$ cat src/rtl/fault_inj_pkg.sv
// rtl/fault_inj_pkg.sv - shared mode encoding, LFSR constants and position helper
// for the ECC fault-injection blocks.
package fault_inj_pkg;

  typedef enum logic [1:0] {
    MODE_NONE   = 2'b00,
    MODE_SINGLE = 2'b01,
    MODE_DOUBLE = 2'b10,
    MODE_BURST  = 2'b11
  } fault_mode_e;

  // Taps for x^16+x^14+x^13+x^11+1 in a left-shifting Fibonacci register
  localparam logic [15:0] LFSR_TAPS    = 16'hB400;
  localparam logic [15:0] DEFAULT_SEED = 16'hACE1;

  function automatic int unsigned pos_mod(input logic [7:0] v, input int unsigned w);
    return 32'(v) % w;
  endfunction

endpackage

$ cat src/rtl/fault_lfsr16.sv
// rtl/fault_lfsr16.sv - 16-bit Fibonacci LFSR that steps only when advance is high,
// so an injection sequence replays exactly from the seed.
module fault_lfsr16
  import fault_inj_pkg::*;
#(
  parameter logic [15:0] SEED = DEFAULT_SEED
) (
  input  logic        clk,
  input  logic        reset,
  input  logic        advance,
  output logic [15:0] value
);

  logic [15:0] lfsr_q;
  logic [15:0] lfsr_d;

  always_comb begin
    lfsr_d = lfsr_q;
    if (advance) begin
      lfsr_d = {lfsr_q[14:0], ^(lfsr_q & LFSR_TAPS)};
    end
  end

  always_ff @(posedge clk) begin
    if (reset) begin
      lfsr_q <= SEED;
    end else begin
      lfsr_q <= lfsr_d;
    end
  end

  assign value = lfsr_q;

endmodule

$ cat src/rtl/sram_fault_injector.sv
// rtl/sram_fault_injector.sv - register-slice stage that XORs a deterministic
// single/double/burst error mask into codewords headed for the SRAM write port.
module sram_fault_injector
  import fault_inj_pkg::*;
#(
  parameter int          DATA_W   = 22,
  parameter int          PERIOD_W = 8,
  parameter logic [15:0] SEED     = DEFAULT_SEED,
  parameter int          CNT_W    = 16
) (
  input  logic                clk,
  input  logic                reset,
  input  logic                enable,
  input  logic [1:0]          mode,
  input  logic [PERIOD_W-1:0] period,
  input  logic                in_valid,
  output logic                in_ready,
  input  logic [DATA_W-1:0]   in_data,
  output logic                out_valid,
  input  logic                out_ready,
  output logic [DATA_W-1:0]   out_data,
  output logic [DATA_W-1:0]   out_mask,
  output logic [CNT_W-1:0]    inject_cnt,
  output logic                flag_single,
  output logic                flag_double
);

  localparam int unsigned      W_U = DATA_W;
  localparam logic [DATA_W-1:0] ONE = DATA_W'(1);

  logic                out_valid_q, out_valid_d;
  logic [DATA_W-1:0]   out_data_q, out_data_d;
  logic [DATA_W-1:0]   out_mask_q, out_mask_d;
  logic [CNT_W-1:0]    inject_cnt_q, inject_cnt_d;
  logic                flag_single_q, flag_single_d;
  logic                flag_double_q, flag_double_d;
  logic [PERIOD_W-1:0] pcnt_q, pcnt_d;

  logic        accept;
  logic        inject;
  logic        advance;
  logic [15:0] lfsr_value;
  fault_mode_e mode_e;
  int unsigned pos_p, pos_q, pos_q_adj, pos_p1, pos_p2;
  logic [DATA_W-1:0] mask_c;

  assign mode_e   = fault_mode_e'(mode);
  assign in_ready = !reset && (!out_valid_q || out_ready);
  assign accept   = in_valid && in_ready;
  assign inject   = enable && (mode_e != MODE_NONE) && (pcnt_q == '0);
  assign advance  = accept && enable;

  fault_lfsr16 #(
    .SEED(SEED)
  ) u_lfsr (
    .clk    (clk),
    .reset  (reset),
    .advance(advance),
    .value  (lfsr_value)
  );

  // Mask is built from the pre-advance LFSR value
  always_comb begin
    pos_p     = pos_mod(lfsr_value[7:0], W_U);
    pos_q     = pos_mod(lfsr_value[15:8], W_U);
    pos_p1    = (pos_p + 1) % W_U;
    pos_p2    = (pos_p + 2) % W_U;
    pos_q_adj = (pos_q == pos_p) ? pos_p1 : pos_q;
    mask_c    = '0;
    if (inject) begin
      case (mode_e)
        MODE_SINGLE: mask_c = ONE << pos_p;
        MODE_DOUBLE: mask_c = (ONE << pos_p) | (ONE << pos_q_adj);
        MODE_BURST:  mask_c = (ONE << pos_p) | (ONE << pos_p1) | (ONE << pos_p2);
        default:     mask_c = '0;
      endcase
    end
  end

  always_comb begin
    out_valid_d   = out_valid_q;
    out_data_d    = out_data_q;
    out_mask_d    = out_mask_q;
    inject_cnt_d  = inject_cnt_q;
    pcnt_d        = pcnt_q;
    flag_single_d = 1'b0;
    flag_double_d = 1'b0;
    if (accept) begin
      out_valid_d = 1'b1;
      out_data_d  = in_data ^ mask_c;
      out_mask_d  = mask_c;
      if (inject) begin
        if (inject_cnt_q != '1) begin
          inject_cnt_d = inject_cnt_q + 1'b1;
        end
        flag_single_d = (mode_e == MODE_SINGLE);
        flag_double_d = (mode_e == MODE_DOUBLE) || (mode_e == MODE_BURST);
      end
      if (enable) begin
        pcnt_d = (pcnt_q == '0) ? period : pcnt_q - 1'b1;
      end
    end else if (out_ready) begin
      out_valid_d = 1'b0;
    end
  end

  always_ff @(posedge clk) begin
    if (reset) begin
      out_valid_q   <= 1'b0;
      out_data_q    <= '0;
      out_mask_q    <= '0;
      inject_cnt_q  <= '0;
      flag_single_q <= 1'b0;
      flag_double_q <= 1'b0;
      pcnt_q        <= '0;
    end else begin
      out_valid_q   <= out_valid_d;
      out_data_q    <= out_data_d;
      out_mask_q    <= out_mask_d;
      inject_cnt_q  <= inject_cnt_d;
      flag_single_q <= flag_single_d;
      flag_double_q <= flag_double_d;
      pcnt_q        <= pcnt_d;
    end
  end

  assign out_valid   = out_valid_q;
  assign out_data    = out_data_q;
  assign out_mask    = out_mask_q;
  assign inject_cnt  = inject_cnt_q;
  assign flag_single = flag_single_q;
  assign flag_double = flag_double_q;

endmodule

$ cat config.mk
export PLATFORM = ihp-sg13g2
export DESIGN_NAME = sram_fault_injector
export DESIGN_NICKNAME = d
export VERILOG_FILES = /design/src/rtl/fault_inj_pkg.sv /design/src/rtl/fault_lfsr16.sv /design/src/rtl/sram_fault_injector.sv
export SDC_FILE = /design/constraint.sdc
export NUM_CORES = 1
export LEC_CHECK = 0
export BUFFER_PORTS_ARGS = -buffer_cell sg13g2_buf_2
export CORE_MARGIN = 35
export CORE_UTILIZATION = 51
export CTS_CLUSTER_SIZE = 7
export DETAILED_ROUTE_END_ITERATION = 12
export GPL_ROUTABILITY_DRIVEN = 0
export GPL_TIMING_DRIVEN = 0
export PLACE_DENSITY_LB_ADDON = 0.25
export SLEW_MARGIN = 10
export SYNTH_ARGS = -nofsm -noshare
export SYNTH_HDL_FRONTEND = slang
export SYNTH_HIERARCHICAL = 1
export SYNTH_SLANG_ARGS = --single-unit
$ cat constraint.sdc
create_clock -name clk -period 6.6 [get_ports clk]
set_input_delay 0.66 -clock clk [delete_from_list [all_inputs] [get_ports clk]]
set_output_delay 0.66 -clock clk [all_outputs]
set_load 0.005 [all_outputs]
==> impl_metrics.toml, run 1 <==
[run_status]
outcome = "finished with violations"
violations = "max-fanout violations"

[setup_path]
timing.critical_path.required_ps = 6780
crit_path_cell_trace = "buf_8 -> buf_1 -> buf_4 -> buf_1 -> nor2_1 -> a22oi_1 -> a21oi_1 -> a221oi_1 -> buf_4 -> buf_1 -> a21o_1 -> a221oi_1 -> or4_1 -> buf_4 -> nor4_2 -> buf_8 -> buf_16 -> buf_1 -> mux2_1 -> o21ai_1 -> mux2_1 -> nand3_1"
critPathMaxFanout = 8
critical_path_buf_inv_count = 10
critical_path_arrival_ps = 3840
timing.setup.critical_path_class = "reg -> reg"
crit_slowest_cell = "dfrbpq_1"
critPathMaxStageDelay_ps = 260
crit_path_end_kind = "register"
cpLargestDelayFamily = "buffers and inverters"
critPathLaunchType = "register"
critical-path-top-cell-by-count = "buf_1"

[clocking]
h-tree-depth = 4
post_cts.repair.setup_buffers = 0
path_clk_slew_ps = 30
clk_root_buffer_cell = "buf_8"
cts_tree = "done"
ctsResizeCount = 0
max-clock-path-buffers = 2
clkLatencyLatePin_ps = 300
number_of_buffers_created_by_cts = 17
ctsHoldBuffers = 0
tritoncts_num_sinks = 87

[yosys]
postSynthAreaPerCell_um2 = 13.6
flop_and_latch_count_out_of_synthesis = 87
mappedNetlistArea_mm2 = 0.0137
post_synthesis_sequential_area_ratio = 0.311
syn-instance-count = 1009
synthesis.yosys.warnings = 4
synth_cell_type_count = 43

[timing]
setup_viol = 0
timing.final.max_slew_violations = 0
tightest_slew_ps = 404
final_count_of_hold_timing_violations = 0
maxSlewHeadroom = 0.839
timing.fmax_ghz = 0.273
drv_fanout = 1
rsz0062_at_grt = "false"
final_period_utilization = 0.556
fin_tns_setup_ps = 0
period_needed_ps = 3670
skew_ps = 4.24

[finish]
layout.cells.non_filler = 1286
area.growth.synth_to_final_pct = 20.4
drive_above_1_share = 0.142
design_area_mm2 = 0.0165
final_net_count = 1316
n_antenna_cell = 0

[global_routing]
groute.usage.overall = 0.0839
antenna_found_initial = 0
grt_pass1_vias = 7785
globalRouteOverflowTotal = 0
grt_first_pass_wirelength_um = 53800
grt_start_max_net_pins = 17

[floorplanning]
start_util = 0.527
core_area_mm2 = 0.0260
num_tap_cells = 0
fp.dieW_um = 234
floorplan.die_area_mm2 = 0.0547
design.portCount = 101
die_y_um = 234
placement_rows = 42

[placement]
placed_cells_incl_taps = 1260
detailed_place.area_mm2 = 0.0157
detailed_placement_hpwl_um = 29500
port_buffers = 99

[job]
timing.max_cap.violations = 0

[detailed_routing]
finalWirelength_um = 35600
drc_errors = 0
detailed_route_wire_length_per_cell_um = 27.7
drtPass1Iterations = 4
ant_nets = 0
detailroute.via_count = 8368
viasPerCell = 6.51
drt_iter0_markers = 732

[pwr]
vdd.ir_drop.worst_v = 0.00235
leakage_nw = 686
power.density_cell_area_mw_per_mm2 = 91.4

[min_path]
min_path_type = "reg -> reg"
## cell type report
class | count | area, um^2
Tie cell | 87 | 631
Inverter | 26 | 145
Clock buffer | 17 | 749
Fill cell | 1394 | 9490
Timing Repair Buffer | 166 | 1380
Sequential cell | 87 | 4260
Clock inverter | 9 | 49.0
Buffer | 99 | 1200
Multi-Input combinational cell | 795 | 8080
## power breakdown
part / switching (mW) / internal, mW
clock network: 0.175 / 0.367
registers: 0.00746 / 0.729
logic: 0.139 / 0.0898
total: 0.321 / 1.19
## final timing paths
check / to / slack (ps) / startpoint / cells past startpoint
min: out_mask[14] / 300 / out_mask[14] / 2
max: out_data[11] / 2930 / u_lfsr/value[4] / 22
min reg2reg: out_mask[14] / 300 / out_mask[14] / 2
max reg2reg: out_data[11] / 2930 / u_lfsr/value[4] / 22
## worst reg2reg max path: stages (launching register included)
cell and delay, ps:
dfrbpq_1 260, buf_8 120, buf_1 180, buf_4 150
buf_1 170, nor2_1 110, a22oi_1 100, a21oi_1 80
a221oi_1 180, buf_4 170, buf_1 150, a21o_1 160
a221oi_1 80, or4_1 220, buf_4 90, nor4_2 140
buf_8 140, buf_16 80, buf_1 200, mux2_1 260
o21ai_1 260, mux2_1 220, nand3_1 40
## cell families (layout without fill, tap and decap cells)
group / count (synthesis) / in the layout / synth area share
simple gates: 496 / 496 / 0.332
other cells: 2 / 87 / 0.00106
mux: 41 / 41 / 0.0545
buf+inv: 125 / 317 / 0.0979
xor+xnor: 32 / 32 / 0.0339
compound gates: 226 / 226 / 0.170
flops: 87 / 87 / 0.311
## per-layer routing
metal	wire, um	track usage
Metal2	16600	0.205
Metal4	2810	0.00148
Metal5	271	0
Metal3	15900	0.136
## cell usage after synthesis (all sizes together)
cell	n	area, um^2
a21o	25	319
a21oi	79	722
a221oi	22	319
a22oi	32	347
and2	35	319
and3	9	114
and4	7	102
buf	99	1200
dfrbpq	87	4260
inv	26	145
mux2	41	746
nand2	87	639
nand2b	35	328
nand3	72	653
nand3b	7	88.9
nand4	14	152
nor2	95	693
nor2b	24	229
nor3	53	495
nor4	20	272
o21ai	68	617
or2	14	127
or3	12	152
or4	12	174
tiehi	2	14.5
xnor2	21	305
xor2	11	160
## state kept, by name, summed over array words and instances, names as in the netlist
name,count
flag_single,1
flag_double,1
out_data,22
out_mask,22
pcnt_q,8
u_lfsr/value,16
out_valid,1
inject_cnt,16
## per-stage QoR
step	hold slack (ps)	util	total power [mW]	setup WS, ps
after floorplan	275	-	0.891	4230
after global placement	283	0.585	0.953	3790
after detailed placement	286	0.604	0.965	2990
after CTS	300	0.635	1.51	2980
after global routing	321	0.635	1.56	2690
final	299	0.635	1.51	2930
## layout by cell type, fill, tap and decap left out, types with 8 or more instances in the layout
cell type and count:
buf_1 122, buf_2 112, nor2_1 94, dfrbpq_1 87
tiehi 87, nand2_1 85, a21oi_1 78, nand3_1 72
o21ai_1 68, nor3_1 51, mux2_1 40, and2_1 34
inv_1 33, nand2b_1 33, a22oi_1 32, a21o_1 24
a221oi_1 22, nor2b_1 21, xnor2_1 21, buf_16 19
buf_8 16, nor4_1 15, or2_1 14, nand4_1 14
buf_4 13, or3_1 12, or4_1 12, xor2_1 11
and3_1 8
Note: power is estimated with default switching activity, not from simulation.
==> run 2: changes to the inputs <==
Clock period 6.6 ns to 3.4 ns, I/O delays scaled along.
==> run 2 against run 1 <==
Net effect:
- wire length rose by 0.58%
- critical endpoint is now out_mask[5]
- non-clock buffer count rose by 6
- the flow still finishes with violations (max-fanout violations)
- highest routed layer unchanged
- fmax rose by 14%
- cell count rose by 0.47%
- register-to-register slack got worse by 2800 ps
- sequential power rose by 94%
- worst hold slack got worse by 68 ps
- flip-flop and latch count did not move
==> impl_metrics.toml, run 2 (synthesized netlist as in run 1, its figures left out) <==
[setup_path]
crit_path_cell_trace = "buf_8 -> buf_1 -> buf_4 -> buf_1 -> inv_1 -> a21o_1 -> nand3b_1 -> and3_1 -> buf_2 -> buf_1 -> a21o_1 -> a221oi_1 -> or4_1 -> buf_4 -> nor4_2 -> buf_8 -> buf_16 -> buf_4 -> mux2_2 -> a22oi_1 -> buf_2 -> o21ai_1 -> and2_1"
cpLargestDelayFamily = "buffers and inverters"
crit_path_end_kind = "register"
critical_path_arrival_ps = 3410
crit_slowest_cell = "or4_1"
critPathMaxStageDelay_ps = 220
timing.critical_path.required_ps = 3590
critPathMaxFanout = 8
timing.setup.critical_path_class = "reg -> reg"
critical_path_buf_inv_count = 12
critPathLaunchType = "register"

[min_path]
min_path_type = "in -> reg"

[detailed_routing]
finalWirelength_um = 35800
drt_iter0_markers = 737
detailed_route_wire_length_per_cell_um = 27.7
drtPass1Iterations = 5
viasPerCell = 6.47
detailroute.via_count = 8356
drc_errors = 0
ant_nets = 0

[floorplanning]
design.portCount = 101
num_tap_cells = 0
floorplan.die_area_mm2 = 0.0547
core_area_mm2 = 0.0260
placement_rows = 42
die_y_um = 234
fp.dieW_um = 234
start_util = 0.527

[clocking]
tritoncts_num_sinks = 87
clkLatencyLatePin_ps = 300
number_of_buffers_created_by_cts = 17
max-clock-path-buffers = 2
clk_root_buffer_cell = "buf_8"
path_clk_slew_ps = 30
h-tree-depth = 4
cts_tree = "done"

[finish]
final_core_utilization = 0.638
final_net_count = 1322
mostFrequentLayoutCells = "buf_2 (124), buf_1 (115), nor2_1 (93)"
sequential_cell_area_mm2 = 0.00427
multi_input_comb_area_mm2 = 0.00808
mostFrequentLayoutCell = "buf_2"
n_antenna_cell = 0
drive_above_1_share = 0.155
fillCellCount = 1388
area.growth.synth_to_final_pct = 21.1

[timing]
drv_fanout = 1
timing.fmax_ghz = 0.310
tightest_slew_ps = 400
setup_viol = 0
timing.final.max_slew_violations = 0
maxSlewHeadroom = 0.840
fin_worst_hold_slack_ps = 231
rsz0062_at_grt = "false"
final_count_of_hold_timing_violations = 0
post-route-worst-setup-slack_ps = 179
final_period_utilization = 0.947
period_needed_ps = 3220
skew_ps = 3.93

[placement]
detailed_placement_hpwl_um = 29500
pre_cts_slack_ps = -207
port_buffers = 99

[global_routing]
grt_pass1_vias = 7803
grt_start_max_net_pins = 17
grt_first_pass_wirelength_um = 53900
antenna_found_initial = 0
globalRouteOverflowTotal = 0
groute.usage.overall = 0.0840

[pwr]
vdd.ir_drop.worst_v = 0.00457
leakage_nw = 682
power.density_cell_area_mw_per_mm2 = 177

[job]
timing.max_cap.violations = 0

[run_status]
outcome = "finished with violations"
violations = "max-fanout violations"
-- run 2: final cells by class --
type	instances	area share
Multi-Input combinational cell	795	0.488
Sequential cell	87	0.257
Timing Repair Buffer	172	0.0879
Buffer	99	0.0721
Clock buffer	17	0.0452
Tie cell	87	0.0381
Inverter	26	0.00876
Clock inverter	9	0.00296
-- run 2: timing repair --
action / 4_1_cts / 5_1_grt
pin swaps: 6 / 2
hold buffers: 0 / 0
setup endpoints to repair: 23 / 36
resized for setup: 3 / 11
setup buffers: 6 / 0
-- run 2: worst paths after layout --
kind                                 startpoint            to  slack (ps)  cells past startpoint
worst max-delay path            u_lfsr/value[7]   out_mask[5]         180                     23
worst min register to register     out_mask[14]  out_mask[14]         300                      2
worst min-delay path                    mode[1]   flag_double         230                      3
worst max register to register  u_lfsr/value[7]   out_mask[5]         180                     23
-- run 2: metal layers --
layer | vias up | wire [um] | GRT usage | part of all wire
Metal5 | - | 156 | 0.000441 | 0.0044
Metal4 | 24 | 2490 | 0.00172 | 0.070
Metal1 | 4087 | - | - | -
Metal2 | 3791 | 17200 | 0.205 | 0.48
Metal3 | 454 | 15900 | 0.136 | 0.45
-- run 2: worst min-delay path, delay by kind of cell --
kind | cells | cell delay (ps)
buffers and inverters | 2 | 110
AND/OR/NAND/NOR | 1 | 40
-- run 2: where the power goes --
| part | total, mW | switching [mW] | internal, mW |
|---|---|---|---|
| clock | 1.05 | 0.339 | 0.712 |
| combinational | 0.449 | 0.272 | 0.177 |
| sequential | 1.43 | 0.0145 | 1.41 |
| total | 2.93 | 0.625 | 2.30 |
-- run 2: through the flow --
step                instances  instance area, um^2  TNS, ps  power (mW)
floorplan                1094                14300        0        1.73
global placement         1193                15200        0        1.85
detailed placement       1260                15700    -2150        1.87
CTS                      1292                16600        0        2.93
global route             1292                16600        0        3.03
finish                   1292                16600        0        2.93
